`config.mk`:
```
export PLATFORM = asap7
export DESIGN_NAME = multi_cycle_mips
export DESIGN_NICKNAME = d
export VERILOG_FILES = /design/src/rtl/multi_cycle_mips_pkg.sv /design/src/rtl/multi_cycle_mips_regfile.sv /design/src/rtl/multi_cycle_mips.sv
export SDC_FILE = /design/constraint.sdc
export NUM_CORES = 2
export LEC_CHECK = 0
export ABC_AREA = 1
export CORE_ASPECT_RATIO = 0.7
export CORE_UTILIZATION = 55
export CORNER = BC
export DETAILED_ROUTE_END_ITERATION = 10
export DONT_BUFFER_PORTS = 1
export PLACE_DENSITY_LB_ADDON = 0.2
export SLEW_MARGIN = 10
export SYNTH_ARGS = -nofsm -noshare
export SYNTH_HDL_FRONTEND = slang
export SYNTH_HIERARCHICAL = 1
export SYNTH_MINIMUM_KEEP_SIZE = 0
export SYNTH_SLANG_ARGS = --single-unit
```
`constraint.sdc`:
```
# times in ps, capacitances in fF
create_clock -name clk -period 880 [get_ports clk]
set_input_delay 44 -clock clk [delete_from_list [all_inputs] [get_ports clk]]
set_output_delay 44 -clock clk [all_outputs]
set_load 5 [all_outputs]
```
`src/rtl/multi_cycle_mips_pkg.sv`:
```
`default_nettype none
// ============================================================================
// multi_cycle_mips_pkg : opcodes, FSM states, ALU ops and decode helpers.
// Optional feature macro: MULTI_CYCLE_MIPS_BNE_EN (adds bne, opcode 0x05).
// Revision: 1.0
// ============================================================================
package multi_cycle_mips_pkg;

  localparam logic [5:0] OP_RTYPE = 6'h00;
  localparam logic [5:0] OP_J     = 6'h02;
  localparam logic [5:0] OP_BEQ   = 6'h04;
  localparam logic [5:0] OP_BNE   = 6'h05;
  localparam logic [5:0] OP_ADDI  = 6'h08;
  localparam logic [5:0] OP_LW    = 6'h23;
  localparam logic [5:0] OP_SW    = 6'h2B;

  localparam logic [5:0] FN_ADD = 6'h20;
  localparam logic [5:0] FN_SUB = 6'h22;
  localparam logic [5:0] FN_AND = 6'h24;
  localparam logic [5:0] FN_OR  = 6'h25;
  localparam logic [5:0] FN_SLT = 6'h2A;

  typedef enum logic [2:0] {
    S_FETCH  = 3'd0,
    S_DECODE = 3'd1,
    S_EXEC   = 3'd2,
    S_MEM    = 3'd3,
    S_WB     = 3'd4,
    S_HALT   = 3'd5
  } state_e;

  typedef enum logic [2:0] {
    ALU_ADD = 3'd0,
    ALU_SUB = 3'd1,
    ALU_AND = 3'd2,
    ALU_OR  = 3'd3,
    ALU_SLT = 3'd4
  } alu_op_e;

  function automatic logic insn_legal(input logic [5:0] op, input logic [5:0] fn);
    logic ok;
    ok = 1'b0;
    case (op)
      OP_RTYPE: ok = (fn == FN_ADD) || (fn == FN_SUB) || (fn == FN_AND) ||
                     (fn == FN_OR)  || (fn == FN_SLT);
      OP_J, OP_BEQ, OP_ADDI, OP_LW, OP_SW: ok = 1'b1;
`ifdef MULTI_CYCLE_MIPS_BNE_EN
      OP_BNE: ok = 1'b1;
`endif
      default: ok = 1'b0;
    endcase
    return ok;
  endfunction

  function automatic alu_op_e funct_to_alu(input logic [5:0] fn);
    alu_op_e op;
    case (fn)
      FN_SUB:  op = ALU_SUB;
      FN_AND:  op = ALU_AND;
      FN_OR:   op = ALU_OR;
      FN_SLT:  op = ALU_SLT;
      default: op = ALU_ADD;
    endcase
    return op;
  endfunction

  function automatic logic [31:0] alu_calc(input alu_op_e op, input logic [31:0] a,
                                           input logic [31:0] b);
    logic [31:0] r;
    case (op)
      ALU_SUB: r = a - b;
      ALU_AND: r = a & b;
      ALU_OR:  r = a | b;
      ALU_SLT: r = {31'd0, $signed(a) < $signed(b)};
      default: r = a + b;
    endcase
    return r;
  endfunction

endpackage
`default_nettype wire

```
`src/rtl/multi_cycle_mips_regfile.sv`:
```
`default_nettype none
// ============================================================================
// mc_regfile : 32x32 register file, two async read ports, one sync write port.
// Revision: 1.0
// ============================================================================
module mc_regfile (
  input  logic        clk,
  input  logic        we,
  input  logic [4:0]  waddr,
  input  logic [31:0] wdata,
  input  logic [4:0]  raddr_a,
  input  logic [4:0]  raddr_b,
  output logic [31:0] rdata_a,
  output logic [31:0] rdata_b
);

  logic [31:0] regs_q [32];

  // No reset: contents are undefined until software writes them.
  always_ff @(posedge clk) begin
    if (we && (waddr != 5'd0)) begin
      regs_q[waddr] <= wdata;
    end
  end

  assign rdata_a = (raddr_a == 5'd0) ? 32'd0 : regs_q[raddr_a];
  assign rdata_b = (raddr_b == 5'd0) ? 32'd0 : regs_q[raddr_b];

endmodule
`default_nettype wire

```
`src/rtl/multi_cycle_mips.sv`:
```
`default_nettype none
// ============================================================================
// multi_cycle_mips : multi-cycle MIPS-I subset core with a shared memory port.
// Optional feature macro: MULTI_CYCLE_MIPS_BNE_EN.   Revision: 1.0
// ============================================================================
module multi_cycle_mips
  import multi_cycle_mips_pkg::*;
#(
  parameter logic [31:0] RESET_PC = 32'h0000_0000,
  parameter int unsigned ADDR_W   = 32
) (
  input  logic              clk,
  input  logic              rst,
  output logic              mem_req,
  output logic              mem_we,
  output logic [ADDR_W-1:0] mem_addr,
  output logic [31:0]       mem_wdata,
  input  logic [31:0]       mem_rdata,
  input  logic              mem_ready,
  output logic              retire,
  output logic [31:0]       pc_o,
  output logic              halted
);

  state_e      state_q, state_d;
  logic [31:0] pc_q, pc_d, ipc_q, ipc_d, ir_q, ir_d, a_q, a_d, b_q, b_d;
  logic [31:0] tgt_q, tgt_d, alu_q, alu_d, mdr_q, mdr_d;

  logic [5:0]  opcode, funct;
  logic [4:0]  rs, rt, rd, rf_waddr;
  logic [31:0] imm_sext, rf_rdata_a, rf_rdata_b, alu_res, addr_full, rf_wdata;
  logic        req, we, ret, rf_we, acc, legal, is_rtype, is_mem, is_branch, take_branch;

  assign opcode   = ir_q[31:26];
  assign rs       = ir_q[25:21];
  assign rt       = ir_q[20:16];
  assign rd       = ir_q[15:11];
  assign funct    = ir_q[5:0];
  assign imm_sext = {{16{ir_q[15]}}, ir_q[15:0]};
  assign is_rtype = (opcode == OP_RTYPE);
  assign is_mem   = (opcode == OP_LW) || (opcode == OP_SW);
  assign legal    = insn_legal(opcode, funct);
  assign alu_res  = alu_calc(is_rtype ? funct_to_alu(funct) : ALU_ADD, a_q,
                             is_rtype ? b_q : imm_sext);
`ifdef MULTI_CYCLE_MIPS_BNE_EN
  assign is_branch   = (opcode == OP_BEQ) || (opcode == OP_BNE);
  assign take_branch = (opcode == OP_BNE) ? (a_q != b_q) : (a_q == b_q);
`else
  assign is_branch   = (opcode == OP_BEQ);
  assign take_branch = (a_q == b_q);
`endif

  // Outputs are forced quiet while reset is held, whatever the state register holds.
  assign mem_req   = rst & req;
  assign mem_we    = rst & we;
  assign mem_addr  = addr_full[ADDR_W-1:0];
  assign mem_wdata = b_q;
  assign retire    = rst & ret;
  assign halted    = rst & (state_q == S_HALT);
  assign pc_o      = !rst ? RESET_PC : ((state_q == S_FETCH) ? pc_q : ipc_q);
  assign acc       = mem_req & mem_ready;

  mc_regfile u_regfile (
    .clk     (clk),
    .we      (rf_we),
    .waddr   (rf_waddr),
    .wdata   (rf_wdata),
    .raddr_a (rs),
    .raddr_b (rt),
    .rdata_a (rf_rdata_a),
    .rdata_b (rf_rdata_b)
  );

  always_ff @(posedge clk) begin
    if (!rst) state_q <= S_FETCH;
    else      state_q <= state_d;
  end

  always_comb begin
    state_d = state_q;
    case (state_q)
      S_FETCH:  if (acc) state_d = S_DECODE;
      S_DECODE: state_d = !legal ? S_HALT : ((opcode == OP_J) ? S_FETCH : S_EXEC);
      S_EXEC: begin
        if (is_branch)   state_d = S_FETCH;
        else if (is_mem) state_d = (alu_res[1:0] != 2'b00) ? S_HALT : S_MEM;
        else             state_d = S_WB;
      end
      S_MEM:    if (acc) state_d = (opcode == OP_SW) ? S_FETCH : S_WB;
      S_WB:     state_d = S_FETCH;
      default:  state_d = S_HALT;
    endcase
  end

  always_comb begin
    req = 1'b0;  we = 1'b0;  ret = 1'b0;  addr_full = pc_q;
    rf_we = 1'b0;  rf_waddr = is_rtype ? rd : rt;
    rf_wdata = (opcode == OP_LW) ? mdr_q : alu_q;
    pc_d = pc_q;  ipc_d = ipc_q;  ir_d = ir_q;  a_d = a_q;  b_d = b_q;
    tgt_d = tgt_q;  alu_d = alu_q;  mdr_d = mdr_q;
    case (state_q)
      S_FETCH: begin
        req = 1'b1;
        if (acc) begin
          ir_d  = mem_rdata;
          ipc_d = pc_q;
          pc_d  = pc_q + 32'd4;
        end
      end
      S_DECODE: begin
        a_d   = rf_rdata_a;
        b_d   = rf_rdata_b;
        tgt_d = pc_q + (imm_sext << 2);
        if (opcode == OP_J) begin
          pc_d = {pc_q[31:28], ir_q[25:0], 2'b00};
          ret  = 1'b1;
        end
      end
      S_EXEC: begin
        alu_d = alu_res;
        if (is_branch) begin
          if (take_branch) pc_d = tgt_q;
          ret = 1'b1;
        end
      end
      S_MEM: begin
        req       = 1'b1;
        we        = (opcode == OP_SW);
        addr_full = alu_q;
        if (acc) begin
          if (opcode == OP_SW) ret   = 1'b1;
          else                 mdr_d = mem_rdata;
        end
      end
      S_WB: begin
        rf_we = rst;
        ret   = 1'b1;
      end
      default: ;
    endcase
  end

  always_ff @(posedge clk) begin
    if (!rst) begin
      pc_q  <= RESET_PC;
      ipc_q <= RESET_PC;
    end else begin
      pc_q  <= pc_d;
      ipc_q <= ipc_d;
    end
    ir_q  <= ir_d;
    a_q   <= a_d;
    b_q   <= b_d;
    tgt_q <= tgt_d;
    alu_q <= alu_d;
    mdr_q <= mdr_d;
  end

endmodule
`default_nettype wire

```
== Word level (Yosys, flattened, before mapping) ==
Memory sizes are Yosys's and may differ from the RTL's. A register that Yosys moved wholly into a read port is not among the register bits.
Cells that the tools add are included.
Storage, ports and cells
  flip-flop bits (word level): 195
  bits in writable memories: 1024
  input bits: 35
  output and inout port bits: 100
  word-level logic and storage cells: 103
  memories kept: 1
Memory list
  u_regfile.regs_q: words 32, bits a word 32, rd ports 2, clocked after Yosys merged registers in 2, wr ports 1, line multi_cycle_mips_regfile.sv:17  | logic [31:0] regs_q [32];
Operators by class
  add/sub/neg operators: 4
  magnitude comparators: 1
  equal/unequal tests: 25
  muxes and demuxes: 34
  bitwise gates (word level): 9
  reduce and logical (&&, ||, !) cells: 21
Operators with widths (number)
  two-way mux 32 bit: 8
  case mux 32 bit (4 select lines): 1
  case mux 32 bit (3 select lines): 1
  adder 32 bit: 2
  equality test 6 bit, second input constant: 7
  adder 32 x 3 -> 32 bit, second input constant: 1
  bitwise AND 32 bit: 1
  equality test 32 bit: 1
  less-than comparator 32 bit: 1
  OR 32 bit: 1
  subtractor 32 bit: 1
  two-way mux 28 bit: 1
  two-way mux 3 bit: 8
  case mux 3 bit (5 select lines): 1
  equality test 3 x 2 -> 1 bit, second input constant: 4
  case mux 3 bit (4 select lines): 1
  zero test 5 bit: 2
  inequality test 2 bit, second input constant: 5
  AND reduction 5 bit: 2
  equality test 3 bit, second input constant: 3
  two-way mux 1 bit: 9
  equality test 3 x 1 -> 1 bit, second input constant: 2
  equality test 6 x 2 -> 1 bit, second input constant: 1
  equality test 6 x 3 -> 1 bit, second input constant: 1
  18 further kinds: 29

== Depth between registers and ports, before layout ==
  depth in word-level cells: 10
  gate-level depth with buffers: 22
  gate-level depth less buffers: 21

== Cells and area by module ==
Netlist, hierarchy kept.
Modules (own cells, without submodules)
  mc_regfile: instances 1, cells an instance 8247, area each 945.615 um^2, sequential area each 289.267 um^2
  multi_cycle_mips: instances 1, cells an instance 2739, area each 306.063 um^2, sequential area each 75.524 um^2

== Worst setup path after synthesis ==
No wires, ideal clock.
  kind: register to register
  start: register ir_q[26]
  end: register alu_q[22]
  setup time: 15.0 ps
  arrival time: 358.8 ps
  required time: 865.0 ps
  slack: 506.2 ps
  cell stages (with the launch flop): 21
  buffers on the path: 1
  period minus slack after synthesis: 373.8 ps
  cell sequence: DFFHQNx1 > NAND2x2 > NOR2x2 > NAND2x2 > BUFx6f > NOR2x1 > INVx2 > NAND2x1 > INVx1 > FAx1 > INVx1 > OAI21x1 > AOI21x1 > OAI21x1 > AOI21x1 > INVx1 > AO21x1 > AOI21x1 > XOR2x2 > NAND2x1 > AOI21x1
On the way
  word-level cells in the longest chain between the ends: 4
  elaborated cells between the ends (all ways): 12
  those cells by class: 2 x add/sub; 4 x eq/ne; 3 x mux; 2 x bitwise; 1 x reduce/logical
Ends and longest elaborated chain
  from (decl): line multi_cycle_mips.sv:26  | logic [31:0] pc_q, pc_d, ipc_q, ipc_d, ir_q, ir_d, a_q, a_d, b_q, b_d;
  from (signal assigned): line multi_cycle_mips.sv:151  | ir_q <= ir_d;
  zero test 6 bit *: line multi_cycle_mips.sv:40  | assign is_rtype = (opcode == OP_RTYPE);
  two-way mux 32 bit / two-way mux 3 bit (equally long branches): line multi_cycle_mips.sv:44, multi_cycle_mips.sv:43
  adder 32 bit, or another cell as far along: line multi_cycle_mips_pkg.sv:75  | default: r = a + b;
  case mux 32 bit (4 select lines) *: line multi_cycle_mips_pkg.sv:70  | case (op)
  to (signal assigned): line multi_cycle_mips.sv:155  | alu_q <= alu_d;
  to (decl): line multi_cycle_mips.sv:27  | logic [31:0] tgt_q, tgt_d, alu_q, alu_d, mdr_q, mdr_d;
Mark *: on every way between the ends. The rest lies on a longest branch, timed or not.
A chain may end at the register's enable or synchronous reset.

== Final worst setup path ==
  start: register ir_q[28]
  end: register state_q[1]
On the way
  word-level cells in the longest chain between the ends: 9
  elaborated cells between the ends (all ways): 28
  those cells by class: 2 x add/sub; 1 x order compare; 9 x eq/ne; 10 x mux; 2 x bitwise; 4 x reduce/logical
Ends and longest elaborated chain
  zero test 6 bit: line multi_cycle_mips_pkg.sv:43, multi_cycle_mips.sv:40
  two-way mux 32 bit / two-way mux 3 bit (equally long branches): line multi_cycle_mips.sv:44, multi_cycle_mips.sv:43
  adder 32 bit, or another cell as far along: line multi_cycle_mips_pkg.sv:75
  case mux 32 bit (4 select lines): line multi_cycle_mips_pkg.sv:70
  nonzero test 2 bit: line multi_cycle_mips.sv:86  | else if (is_mem) state_d = (alu_res[1:0] != 2'b00) ? S_HALT : S_MEM;
  two-way mux 3 bit (2 in series): line multi_cycle_mips.sv:86
  two-way mux 3 bit: line multi_cycle_mips.sv:85  | if (is_branch) state_d = S_FETCH;
  case mux 3 bit (5 select lines) *: line multi_cycle_mips.sv:81  | case (state_q)
  to (signal assigned): line multi_cycle_mips.sv:76  | else state_q <= state_d;
  to (decl): line multi_cycle_mips.sv:25  | state_e state_q, state_d;
Marks and branches as above.

==> impl_metrics.py <==
metrics = {
    "clocking": {
        "postCtsSetupRepairBufs": 0,
        "ctsLongestPathBuffers": 3,
        "root_buffer": "BUFx16f",
        "cts_buffers": 66,
        "htree_num_levels": 3,
        "clk_pin_slew_worst_paths_ps": 18,
        "cts_sinks": 1251,
        "ctsHoldBuffers": 197,
        "cts_tree": "built",
        "insertion_delay_ps": 87,
        "post_cts_resized": 0,
    },
    "cells_and_area": {
        "syn_to_final_growth_pct": 0.801,
        "fin_cells": 11000,
        "fill_cells": 11900,
        "final_nets": 10600,
        "drive_above_1_share": 0.156,
        "antenna_cells_inserted": 0,
    },
    "yosys": {
        "synth_commonest_cells": "1,819 x NOR2x1, 1,260 x AO21x1, 1,251 x DFFHQNx1, 1,187 x INVx1, 1,165 x OAI21x1",
        "synth_adder_area_share": 0.00149,
        "synth_top_cell_by_area": "DFFHQNx1",
        "synth_area_um2": 1250,
        "ys_seq_area_frac": 0.291,
        "synthDistinctLibCells": 46,
        "synth_compound_area_frac": 0.325,
        "synth_flop_cell": "DFFHQNx1",
        "synth_simple_gate_area_frac": 0.271,
        "synth_comb_area_leader": "compound AO/OA/AOI/OAI gates",
        "async_reset_ff_frac": 0,
        "synth_area_leaders": "DFFHQNx1 29%, NOR2x1 13%, OAI21x1 11%, AO21x1 8.8%, NAND2x1 7.9%",
        "syn_area_per_cell_um2": 0.114,
        "syn-num-nets": 11000,
        "synth_warnings": 34,
        "synth.most_common_cell": "NOR2x1",
        "synth_cells": 11000,
        "synth-seq-cells": 1251,
        "synth-xor-area-share": 0.0140,
        "yosys.area.top_type_share": 0.291,
    },
    "status": {
        "violations": "slew limit",
        "status": "complete, but fails checks",
    },
    "routing": {
        "vias": 95300,
        "viasPerCell": 8.65,
        "routed_wl_um": 36500,
        "post_drt_wl_per_cell_um": 3.31,
        "dr.pass1.iters": 6,
        "ant_nets": 0,
        "drcViolationCount": 0,
        "drt_iter0_markers": 1641,
    },
    "floorplan": {
        "fp.dieW_um": 59.0,
        "chipHeight_um": 41.9,
        "dieArea_um2": 2470,
        "coreArea_um2": 2260,
        "start_util": 0.554,
        "ioPinCount": 135,
        "std_cell_rows": 147,
    },
    "sta": {
        "slew-limit-headroom": -0.0447,
        "layout_min_cycle_time_ps": 607,
        "setup_viol": 0,
        "holdWs_ps": 15.1,
        "worst_pin_slew_ps": 334,
        "maxSlewViolCount": 26,
        "final-hold-violation-count": 0,
        "worst_slack_ps": 273,
        "tns_ps": 0,
        "rsz0062_at_grt": "no",
        "skew_ps": 14.8,
        "fin_crit_sh": 0.690,
        "fmax_mhz": 1650,
    },
    "min_path": {
        "min_path_type": "in -> reg",
        "hold-path-cell-count": 5,
    },
    "setup_path": {
        "r2r_cells": 13,
        "cp_common_cell": "AOI21x1",
        "arrival_ps": 684,
        "path_cells": "AND2x4 -> NAND2x2 -> INVx2 -> AND2x2 -> INVx1 -> NAND2x1 -> NOR2x1 -> INVx1 -> AO21x1 -> AOI21x1 -> AOI21x1 -> AOI21x1 -> BUFx2",
        "critPathTopFamily": "simple AND/OR/NAND/NOR gates",
        "startpoint_type": "flop",
        "path_depth": 13,
        "critPathMaxFanout": 39,
        "crit_buf_inv": 4,
        "cp_slowest_stage_delay_ps": 81,
        "critical_path_class": "reg -> reg",
        "cp.required_ps": 957,
        "crit_slowest_cell": "NAND2x2",
        "cp-end-kind": "flop",
    },
    "placed_design": {
        "placedCellCount": 10700,
        "portBuffers": 0,
        "dp_hpwl_um": 22900,
        "place_congestion": 0.660,
        "pre_cts_ws_ps": 300,
    },
    "global_routing": {
        "overflow": 0,
        "grt_pass1_vias": 80200,
        "grt_pass1_wl_um": 51600,
        "grt.total_usage": 0.172,
        "grt_max_degree": 108,
    },
    "pwr": {
        "p_leak_uw": 0.816,
        "ir_drop_mv": 4.70,
        "powerDensity_nw_per_um2": 11000,
    },
    "run": {
        "maxCapViolations": 0,
    },
}
## kinds of logic (layout without fill, tap and decap cells)
family / after synthesis / count (layout)
AO/OA/AOI/OAI: 3809 / 3809
AND/OR/NAND/NOR: 3765 / 3765
buffers and inverters: 2040 / 1631
flip-flops: 1251 / 1251
XOR/XNOR: 109 / 109
adder cells (fa/ha/maj): 12 / 12
## worst register-to-register path: cells and delay by family, from the launching register on
family / cells / stage delay (ps)
AND/OR/NAND/NOR: 5 / 281
buffers and inverters: 4 / 204
flip-flops: 1 / 50
AO/OA/AOI/OAI: 4 / 66
## cell type report
type | count | area, µm² | area share
Inverter | 1199 | 53.5 | 0.0424
Tap cell | 443 | 12.9 | 0.0102
Multi-Input combinational cell | 7695 | 765 | 0.607
Sequential cell | 1251 | 365 | 0.289
Clock inverter | 15 | 1.31 | 0.00104
Timing Repair Buffer | 315 | 28.4 | 0.0225
Clock buffer | 102 | 35.4 | 0.0280
## state kept, by name (all words and copies together) (netlist names)
name / cells
mem_wdata: 32
state_q: 3
ir_q: 32
a_q: 32
tgt_q: 32
ipc_q: 32
u_regfile/regs_q: 992
mdr_q: 32
alu_q: 32
pc_q: 32
## metal layers
metal	wire, µm	share of wire	vias to the layer above	track usage
M5	838	0.023	18	0.0248
M1	-	-	34300	-
M7	2	0.000055	-	0
M2	13200	0.36	52700	0.421
M6	9	0.00025	2	0.0000496
M4	5990	0.16	610	0.0673
M3	16500	0.45	7714	0.327
## placed cells by master (no fill, tap or decap), drive strengths merged, types with 8 or more instances in the layout
cell type	synthesis	layout
AO32	10	10
BUF	841	417
OAI21	1165	1165
INV	1199	1214
AND2	524	524
XNOR2	36	36
NAND2	1164	1164
NOR3	18	18
OA22	8	8
MAJ	8	8
OA211	9	9
XOR2	73	73
DFFHQN	1251	1251
AO221	14	14
NAND3	59	59
AND3	117	117
AOI22	17	17
OR2	25	25
AOI211	65	65
AOI21	804	804
AO21	1288	1288
NOR2	1835	1835
OA21	414	414
## final timing paths
path | start | to | slack (ps)
worst max-delay path | ir_q[28] | state_q[1] | 273
worst min-delay path | mem_rdata[1] | ir_q[1] | 15
worst max register to register | ir_q[28] | state_q[1] | 273
worst min register to register | tgt_q[26] | tgt_q[26] | 36
## power by group
group	total (µW)	internal (µW)	leakage [µW]	switching [µW]
combinational	8620	2920	0.587	5700
clock	2030	1210	0.0371	824
sequential	3190	2830	0.192	361
## stage by stage
stage	utilization	total power, µW	area (µm²)
after global placement	0.535	11600	1210
final	0.558	13800	1260
after floorplan	-	10500	1250
after CTS	0.557	13600	1260
after detailed placement	0.535	11600	1210
after global routing	0.558	14100	1260
Note: power is estimated with default switching activity, not from simulation.
